<file path="src/rtl/fifo_pkg.sv">
// fifo_pkg: pointer helpers shared by the write-side and read-side FIFO controllers.
// Gray/binary conversions work on a 32-bit container. Callers zero-extend
// their pointer into it and cast the result back to the pointer width.
package fifo_pkg;

   localparam int PTR_MAX_W = 32;

   // Ceiling log2. clog2(7) = 3 and clog2(8) = 3.
   function automatic int clog2(input int n);
      int r;
      r = 0;
      while ((1 << r) < n) r++;
      return r;
   endfunction

   function automatic logic [PTR_MAX_W-1:0] bin2gray(input logic [PTR_MAX_W-1:0] b);
      return b ^ (b >> 1);
   endfunction

   function automatic logic [PTR_MAX_W-1:0] gray2bin(input logic [PTR_MAX_W-1:0] g);
      logic [PTR_MAX_W-1:0] b;
      b[PTR_MAX_W-1] = g[PTR_MAX_W-1];
      for (int i = PTR_MAX_W-2; i >= 0; i--) b[i] = b[i+1] ^ g[i];
      return b;
   endfunction

endpackage

</file>
<file path="src/rtl/sync_2ff.sv">
// sync_2ff: two-flop synchronizer for a multi-bit Gray-coded bus.
// The source changes at most one bit per update, so the bus stays coherent.
module sync_2ff #(
   parameter int WIDTH = 1
) (
   input  logic             i_clk,
   input  logic             i_rst_n,
   input  logic [WIDTH-1:0] i_d,
   output logic [WIDTH-1:0] o_q
);

   logic [WIDTH-1:0] meta_p0;

   // Metastability stage, then the stable output stage. Both clear asynchronously.
   always_ff @(posedge i_clk or negedge i_rst_n) begin
      if (!i_rst_n) begin
         meta_p0 <= '0;
         o_q     <= '0;
      end else begin
         meta_p0 <= i_d;
         o_q     <= meta_p0;
      end
   end

endmodule

</file>
<file path="src/rtl/fifo_wr_ctrl.sv">
// fifo_wr_ctrl: write-side controller of an asynchronous FIFO.
// It keeps the binary write pointer and publishes it to the read domain in Gray code.
// It also synchronizes the read pointer, and derives full, level and overflow from it.
// Optional feature: define FIFO_WR_CTRL_AFULL_EN to add the o_almost_full output.
module fifo_wr_ctrl
   import fifo_pkg::*;
#(
   parameter  int DATA_WIDTH  = 8,
   parameter  int DATA_DEPTH  = 64,
   parameter  int AFULL_LEVEL = DATA_DEPTH - 4,
   localparam int AW          = clog2(DATA_DEPTH - 1)
) (
   input  logic                  i_wrclk,
   input  logic                  i_wrst_n,
   input  logic                  i_wr_req,
   input  logic [DATA_WIDTH-1:0] i_wr_data,
   input  logic [AW:0]           i_rd_gray,
   output logic                  o_wren,
   output logic [AW-1:0]         o_waddr,
   output logic [DATA_WIDTH-1:0] o_wdata,
   output logic [AW:0]           o_wr_gray,
   output logic                  o_full,
   output logic [AW:0]           o_wr_level,
   output logic                  o_overflow
`ifdef FIFO_WR_CTRL_AFULL_EN
   ,
   output logic                  o_almost_full
`endif
);

   localparam int PW = AW + 1;

   logic [AW:0] wbin;
   logic [AW:0] wbin_next;
   logic [AW:0] wgray_next;
   logic [AW:0] rgray_s;
   logic [AW:0] rbin_s;
   logic [AW:0] level_next;
   logic        full_next;

   // The read pointer crosses into i_wrclk here.
   sync_2ff #(.WIDTH(PW)) u_rd_sync (
      .i_clk   (i_wrclk),
      .i_rst_n (i_wrst_n),
      .i_d     (i_rd_gray),
      .o_q     (rgray_s)
   );

   // RAM port: the write lands on the same edge that advances wbin.
   // Reset gates the enable immediately, without waiting for a clock edge.
   assign o_wren  = i_wr_req & ~o_full & i_wrst_n;
   assign o_waddr = wbin[AW-1:0];
   assign o_wdata = i_wr_data;

   // Next pointer and the flags derived from it.
   // Full means the write pointer is exactly one lap (DATA_DEPTH) ahead of the read pointer.
   // In Gray code, that is the read pointer with its top two bits inverted.
   always_comb begin
      wbin_next  = wbin + {{AW{1'b0}}, o_wren};
      wgray_next = PW'(bin2gray(PTR_MAX_W'(wbin_next)));
      rbin_s     = PW'(gray2bin(PTR_MAX_W'(rgray_s)));
      level_next = wbin_next - rbin_s;
      full_next  = (wgray_next == {~rgray_s[AW:AW-1], rgray_s[AW-2:0]});
   end

   // Pointer and status registers. A request made while full is dropped and flagged.
   always_ff @(posedge i_wrclk or negedge i_wrst_n) begin
      if (!i_wrst_n) begin
         wbin       <= '0;
         o_wr_gray  <= '0;
         o_full     <= 1'b0;
         o_wr_level <= '0;
         o_overflow <= 1'b0;
      end else begin
         wbin       <= wbin_next;
         o_wr_gray  <= wgray_next;
         o_full     <= full_next;
         o_wr_level <= level_next;
         o_overflow <= i_wr_req & o_full;
      end
   end

`ifdef FIFO_WR_CTRL_AFULL_EN
   // Almost-full is registered from the same next level, so it moves together with o_wr_level.
   always_ff @(posedge i_wrclk or negedge i_wrst_n) begin
      if (!i_wrst_n) o_almost_full <= 1'b0;
      else           o_almost_full <= (int'(level_next) >= AFULL_LEVEL);
   end
`endif

endmodule

</file>
<file path="config.mk">
export PLATFORM = ihp-sg13g2
export DESIGN_NAME = fifo_wr_ctrl
export DESIGN_NICKNAME = d
export VERILOG_FILES = /design/src/rtl/fifo_pkg.sv /design/src/rtl/sync_2ff.sv /design/src/rtl/fifo_wr_ctrl.sv
export SDC_FILE = /design/constraint.sdc
export NUM_CORES = 1
export LEC_CHECK = 0
export ABC_AREA = 0
export BUFFER_PORTS_ARGS = -buffer_cell sg13g2_buf_2
export CORE_ASPECT_RATIO = 1.2
export CORE_UTILIZATION = 49
export CTS_CLUSTER_SIZE = 5
export DETAILED_ROUTE_END_ITERATION = 8
export PLACE_DENSITY = 0.77
export SYNTH_ARGS = -nofsm -noshare
export SYNTH_HDL_FRONTEND = slang
export SYNTH_SLANG_ARGS = --single-unit
</file>
<file path="constraint.sdc">
create_clock -name i_wrclk -period 1.95 [get_ports i_wrclk]
set_clock_uncertainty 0.1 [all_clocks]
set_input_delay 0.39 -clock i_wrclk [delete_from_list [all_inputs] [get_ports i_wrclk]]
set_output_delay 0.39 -clock i_wrclk [all_outputs]
set_load 0.1 [all_outputs]
</file>
==> impl_metrics.yaml, run 1 <==
setup_path:
  start_kind: "input pin"
  slowest_stage: "mux2_1"
  path_max_fanout: 8
  path_class: "in2reg"
  crit_path_max_incr_delay_ns: 0.18
  required_ns: 1.95
  r2r_cells: 9
  cp.arrival_ns: 1.74
  crit_chain: "buf_2 > nand3b_1 > buf_8 > buf_1 > a221oi_1 > or3_1 > and2_2 > mux2_1 > nor4_2 > xor2_1"
  end_kind: "register"
clocking:
  cts_repair_resize_count: 0
  cts_setup_buffers: 0
  clk_pin_slew_ns: 0.04
  h-tree-depth: 3
  cts_hold_buf: 0
  clock_path_buffers: 2
  clk_latency_ns: 0.23
  cts.sinks: 36
  cts_tree: "done"
  cts_root_buf: "buf_4"
  cts_made_buffers: 9
place:
  io_buffers: 32
  place_inst: 258
  place_congestion: 0.4646
  dp_hpwl_um: 4870
drt:
  firstDrtPassIters: 4
  ant_nets: 0
  drt_iter0_markers: 140
  metal3_length_um: 2385
  wl_metal4_um: 223
  viasPerCell: 5.788
  wl_metal2_um: 3496
  wire_per_inst_um: 22.36
  vias: 1580
  post-route-drc-count: 0
  wl_um: 6105
sta:
  period_minus_slack_ns: 1.738
  rsz0062_at_grt: "no"
  drv_fanout: 0
  setup_viol: 0
  max_slew_margin_pct: 90.08
  hold_viol: 0
  drv_slew: 0
  fin_crit_sh_pct: 89.12
  holdWs_ns: 0.09395
  maxClockFrequency_mhz: 575.4
  worst_pin_slew_ns: 0.2487
synthesis:
  synth_cells: 214
  post_synth.cell_area_avg_um2: 17.16
  ys_seq_area_share_pct: 48.03
  ys_seq_elements: 36
  synth_nets: 232
  synth_area_um2: 3672
  ys.warnings.count: 1
  synth.distinct_cells: 32
finish:
  final_common_cell: "buf_1"
  final_cells: 273
  layout-drive-gt1-share_pct: 20.51
  area_growth_pct: 15.02
  num_antenna_cells: 0
  n_fill_cell: 395
  final_cell_mix: "34 x buf_1, 32 x buf_2, 30 x dfrbpq_1, 25 x xnor2_1, 16 x nor2_1"
  final_nets: 287
floorplan:
  rows: 24
  start_util_pct: 51.42
  fp.coreArea_um2: 7141
  ios: 49
  fp.dieW_um: 114.0
  tap-cell-count: 0
  die_area_um2: 14810
  die_y_um: 129.8
global_route:
  grt_pass1_vias: 1534
  grt_pass1_wl_um: 9784
  grt_overflow_total: 0
  antenna_found_initial: 0
  grtUsageTotal_pct: 6.125
  grt_max_degree: 9
power_and_ir_drop:
  vdd_drop_max_mv: 11.49
  p_leak_nw: 203.8
  powerDensity_nw_per_um2: 836.8
outcome:
  status: "finished clean"
hold_path:
  hold_path.class: "reg2reg"
  hold_depth: 0
run:
  cap_violations: 0
==> cells by family after synthesis <==
group | count (synthesis) | share of synthesized area [%]
buf+inv | 33 | 7.757
compound gates | 36 | 10.72
xor+xnor | 33 | 13.04
mux | 6 | 3.063
flops | 36 | 48.03
simple gates | 70 | 17.39
==> final cells by class <==
type | instances | area, um^2 | area share [%]
flip-flops and latches | 36 | 1774 | 42.01
inverters | 11 | 59.88 | 1.418
clock inverters | 4 | 21.77 | 0.5155
clock buffers | 11 | 145.2 | 3.436
repair buffers | 66 | 591.5 | 14.00
multi-input cells | 145 | 1631 | 38.62
==> state kept, by name, indices dropped and copies added, names as in the netlist <==
name,flops
o_wr_level,7
u_rd_sync.o_q,7
wbin,6
o_overflow,1
o_wr_gray,7
o_full,1
u_rd_sync.meta_p0,7
==> layer usage <==
layer,GRT usage (%),part of all wire (%),vias up
Metal1,-,-,860
Metal2,16.87,57,678
Metal3,8.180,39,42
Metal4,0.2432,3.7,0
Metal5,0,0,-
==> final timing paths <==
kind,endpoint,from,slack (ns)
worst min register to register,u_rd_sync.o_q[2],u_rd_sync.meta_p0[2],0.09
min in group asynchronous,u_rd_sync.meta_p0[1],i_wrst_n,0.34
worst max register to register,o_wr_level[5],o_full,0.24
max in group asynchronous,o_wr_gray[6],i_wrst_n,0.89
worst max-delay path,o_wr_level[5],i_wrst_n,0.21
worst min-delay path,u_rd_sync.o_q[2],u_rd_sync.meta_p0[2],0.09
==> power by group <==
part	switching, mW	internal [mW]
Clock	0.168	0.186
Sequential	0.0936	1.32
Combinational	1.23	0.541
Total	1.49	2.05
==> synthesized netlist by cell type (all sizes together) <==
cell type | number | share of area, %
or3 | 1 | 0.35
dfrbpq | 36 | 48
nor4 | 2 | 0.89
inv | 11 | 1.6
o21ai | 13 | 3.2
or4 | 1 | 0.44
nor3 | 10 | 2.5
nand2b | 1 | 0.25
a21o | 5 | 1.7
nand3b | 4 | 1.4
a21oi | 5 | 1.2
nor2b | 6 | 1.5
xor2 | 8 | 3.2
a221oi | 7 | 2.8
nand4 | 4 | 1.2
and2 | 7 | 1.8
or2 | 3 | 0.79
mux2 | 6 | 3.1
a22oi | 6 | 1.8
buf | 22 | 6.1
xnor2 | 25 | 9.9
nor2 | 16 | 3.2
nand2 | 12 | 2.4
nand3 | 2 | 0.49
and3 | 1 | 0.35
==> critical path, delay by kind of cell <==
family | cells | cell delay [ns]
compound gates | 1 | 0.17
xor+xnor | 1 | 0.12
buf+inv | 3 | 0.29
mux | 1 | 0.18
simple gates | 4 | 0.60
==> per-stage QoR <==
| stage | total power, mW | area [um^2] | setup TNS, ns | util [%] | setup WS [ns] |
|---|---|---|---|---|---|
| global route | 3.739 | 4224 | 0 | 59.15 | 0.09383 |
| global placement | 3.176 | 4057 | 0 | 56.81 | 0.02519 |
| floorplan | 2.919 | 3700 | -0.1570 | - | -0.1034 |
| detailed placement | 3.200 | 4057 | -0.02707 | 56.81 | -0.02337 |
| CTS | 3.563 | 4224 | 0 | 59.15 | 0.2088 |
| finish | 3.535 | 4224 | 0 | 59.15 | 0.2121 |
(Power assumes the default switching activity.)
==> inputs of run 2 (changes only) <==
- ABC_AREA: 0 -> 1
- CORE_UTILIZATION: 49 -> 47
==> run 2 against run 1 <==
Against the previous run: non-clock buffer count is 24 lower; count of clock-buffer cells in the layout is 2 lower; area after synthesis is 21% lower; synthesized cell count is 27% lower; hold slack hardly changed; via count is 33% lower; die area is 13% lower; sequential power is 4% lower; critical path type is now reg2reg; largest power group unchanged; highest routed layer unchanged.
==> impl_metrics.yaml, run 2 <==
outcome:
  status: "finished clean"
global_route:
  grt_overflow_total: 0
  antenna_found_initial: 0
  grt_max_degree: 9
  grt_pass1_wl_um: 6667
  grtUsageTotal_pct: 4.976
  grt_pass1_vias: 1089
hold_path:
  hold_depth: 0
  hold_path.class: "reg2reg"
synthesis:
  post_synth.cell_area_avg_um2: 18.44
  synth_common_cells: "36 x dfrbpq_1, 21 x inv_1, 18 x nand2_1"
  synth_cells: 157
  synth_area_um2: 2896
  synth_most_common_cell: "dfrbpq_1"
  ys.warnings.count: 1
  yosys_most_used_dff: "dfrbpq_1"
  synth.distinct_cells: 17
  synth_nets: 175
  ys_seq_area_share_pct: 60.90
  synth_top_area_share_pct: 60.90
  yosysTopAreaCell: "dfrbpq_1"
  ys_seq_elements: 36
  ys_top_cells_by_area: "dfrbpq_1 61%, xnor2_1 7.5%, nand2_2 5.6%"
run:
  cap_violations: 0
sta:
  drv_fanout: 0
  max_slew_margin_pct: 91.24
  fin_crit_sh_pct: 89.92
  holdWs_ns: 0.09439
  hold_viol: 0
  setup_ws_ns: 0.1966
  worst_pin_slew_ns: 0.2196
  drv_slew: 0
  period_minus_slack_ns: 1.753
  setup_viol: 0
  maxClockFrequency_mhz: 570.3
drt:
  firstDrtPassIters: 4
  drt_iter0_markers: 63
  wire_per_inst_um: 20.34
  post-route-drc-count: 0
  ant_nets: 0
  wl_um: 4149
  vias: 1051
  viasPerCell: 5.152
power_and_ir_drop:
  comb_power_share_pct: 46.6
  power_frac_clock_pct: 10.4
  p_leak_nw: 176.8
  p_sw_share_pct: 41.63
  powerDensity_nw_per_um2: 939.1
  p_switching_mw: 1.319
  p_seq_share_pct: 43.0
  p_int_mw: 1.850
  totalPowerFinal_mw: 3.169
  vdd_drop_max_mv: 4.032
floorplan:
  fp.coreArea_um2: 5908
  die_y_um: 121.0
  rows: 22
  fp.dieW_um: 106.7
  start_util_pct: 49.02
  tap-cell-count: 0
  die_area_um2: 12900
  ios: 49
finish:
  fin_area_um2: 3375
  n_fill_cell: 322
  final_nets: 220
  num_antenna_cells: 0
  final_cell_mix: "33 x dfrbpq_1, 32 x buf_2, 23 x inv_1, 17 x nand2_1, 16 x nand2_2"
  final_common_cell: "dfrbpq_1"
  area_growth_pct: 16.54
  final_util_pct: 57.13
  layout-drive-gt1-share_pct: 34.80
setup_path:
  cp.arrival_ns: 1.76
  r2r_cells: 18
  path_class: "reg2reg"
  end_kind: "register"
  path_max_fanout: 4
  start_kind: "register"
  required_ns: 1.95
place:
  dpl-instance-area_um2: 3197
  place_congestion: 0.4561
  dp_hpwl_um: 3313
  io_buffers: 32
  place_ws_ns: -0.01515
clocking:
  cts_tree: "done"
  clk_latency_ns: 0.22
  cts_root_buf: "buf_4"
  cts_made_buffers: 9
  clk_pin_slew_ns: 0.04
  clock_path_buffers: 2
  cts.sinks: 36
  cts_hold_buf: 0
  h-tree-depth: 3
-- run 2: changes by cell type after synthesis, moves of 5 or more --
| cell | previous run | this run |
|---|---|---|
| nand2_2 | 0 | 15 |
| o21ai_1 | 13 | 1 |
| inv_1 | 11 | 21 |
| nor3_1 | 10 | 0 |
| xnor2_1 | 25 | 15 |
| buf_1 | 16 | 8 |
| nor2_1 | 16 | 8 |
| a221oi_1 | 7 | 0 |
| nand3_1 | 2 | 9 |
| a22oi_1 | 6 | 0 |
| and2_1 | 6 | 0 |
| nand2_1 | 12 | 18 |
| nor2b_1 | 6 | 0 |
| a21o_1 | 5 | 0 |
-- run 2: path summary, 6_finish.rpt --
path	start	end	slack (ns)
max	u_rd_sync.o_q[6]	o_wr_level[6]	0.20
max reg2reg	u_rd_sync.o_q[6]	o_wr_level[6]	0.20
min	u_rd_sync.meta_p0[4]	u_rd_sync.o_q[4]	0.09
min reg2reg	u_rd_sync.meta_p0[4]	u_rd_sync.o_q[4]	0.09
min in group asynchronous	i_wrst_n	u_rd_sync.o_q[1]	0.38
max in group asynchronous	i_wrst_n	o_wr_level[4]	0.68
-- run 2: logic make-up after synthesis --
group / share of synthesized area (%)
AOI/OAI and AO/OA: 1.566
xor gates and xnor gates: 12.03
buffers and inverters: 6.454
DFF: 60.90
and+or+nand+nor: 19.05
-- run 2: power by group through the flow --
stage               clock [mW]  combinational [mW]  sequential (mW)
floorplan                    0               0.520             2.07
global placement             0                1.44             1.37
detailed placement           0                1.48             1.37
CTS                      0.343                1.48             1.36
global route             0.370                1.57             1.38
finish                   0.330                1.48             1.36
-- run 2: per-layer routing --
layer   GRT usage (%)  wire length, um  vias to the layer above
Metal1              -                -                      594
Metal4         0.1517              111                        0
Metal3          6.952             1555                       18
Metal2          13.61             2483                      439
Metal5              0                0                        -
-- run 2: through the flow --
| stage | setup TNS (ns) | instances |
|---|---|---|
| 2_1_floorplan | -0.2273 | 157 |
| 3_3_place_gp | -0.006860 | 188 |
| 3_5_place_dp | -0.01515 | 188 |
| 4_1_cts | 0 | 201 |
| 5_1_grt | -0.001713 | 204 |
| 6_report | 0 | 204 |
-- run 2: repair_timing --
action,4_1_cts,5_1_grt
endpoints found under the hold margin,0,0
resized for setup,0,2
endpoints found under the setup margin,0,2
setup buffers,0,3
-- run 2: cell type report --
type                    instances  area (um^2)  share of cell area [%]
multi-input cells              90        958.0                   28.39
inverters                      23        132.5                   3.925
clock inverters                 4        21.77                  0.6452
clock buffers                   9        130.6                   3.871
repair buffers                 42        362.9                   10.75
flip-flops and latches         36         1769                   52.42
-- run 2: critical path: stages, from the launching register on --
cell	delay, ns
dfrbpq_2	0.21
xor2_1	0.15
nand2_2	0.07
nand3_1	0.07
nand2_2	0.08
nand2_2	0.05
nand3_1	0.12
nand2_2	0.08
xnor2_1	0.13
nand2_2	0.07
nand2_2	0.05
nand2_2	0.05
nand2_2	0.05
nand2_2	0.05
nand2_2	0.06
nand3_1	0.11
nand2_1	0.06
nand2_1	0.06
nand2_1	0.03
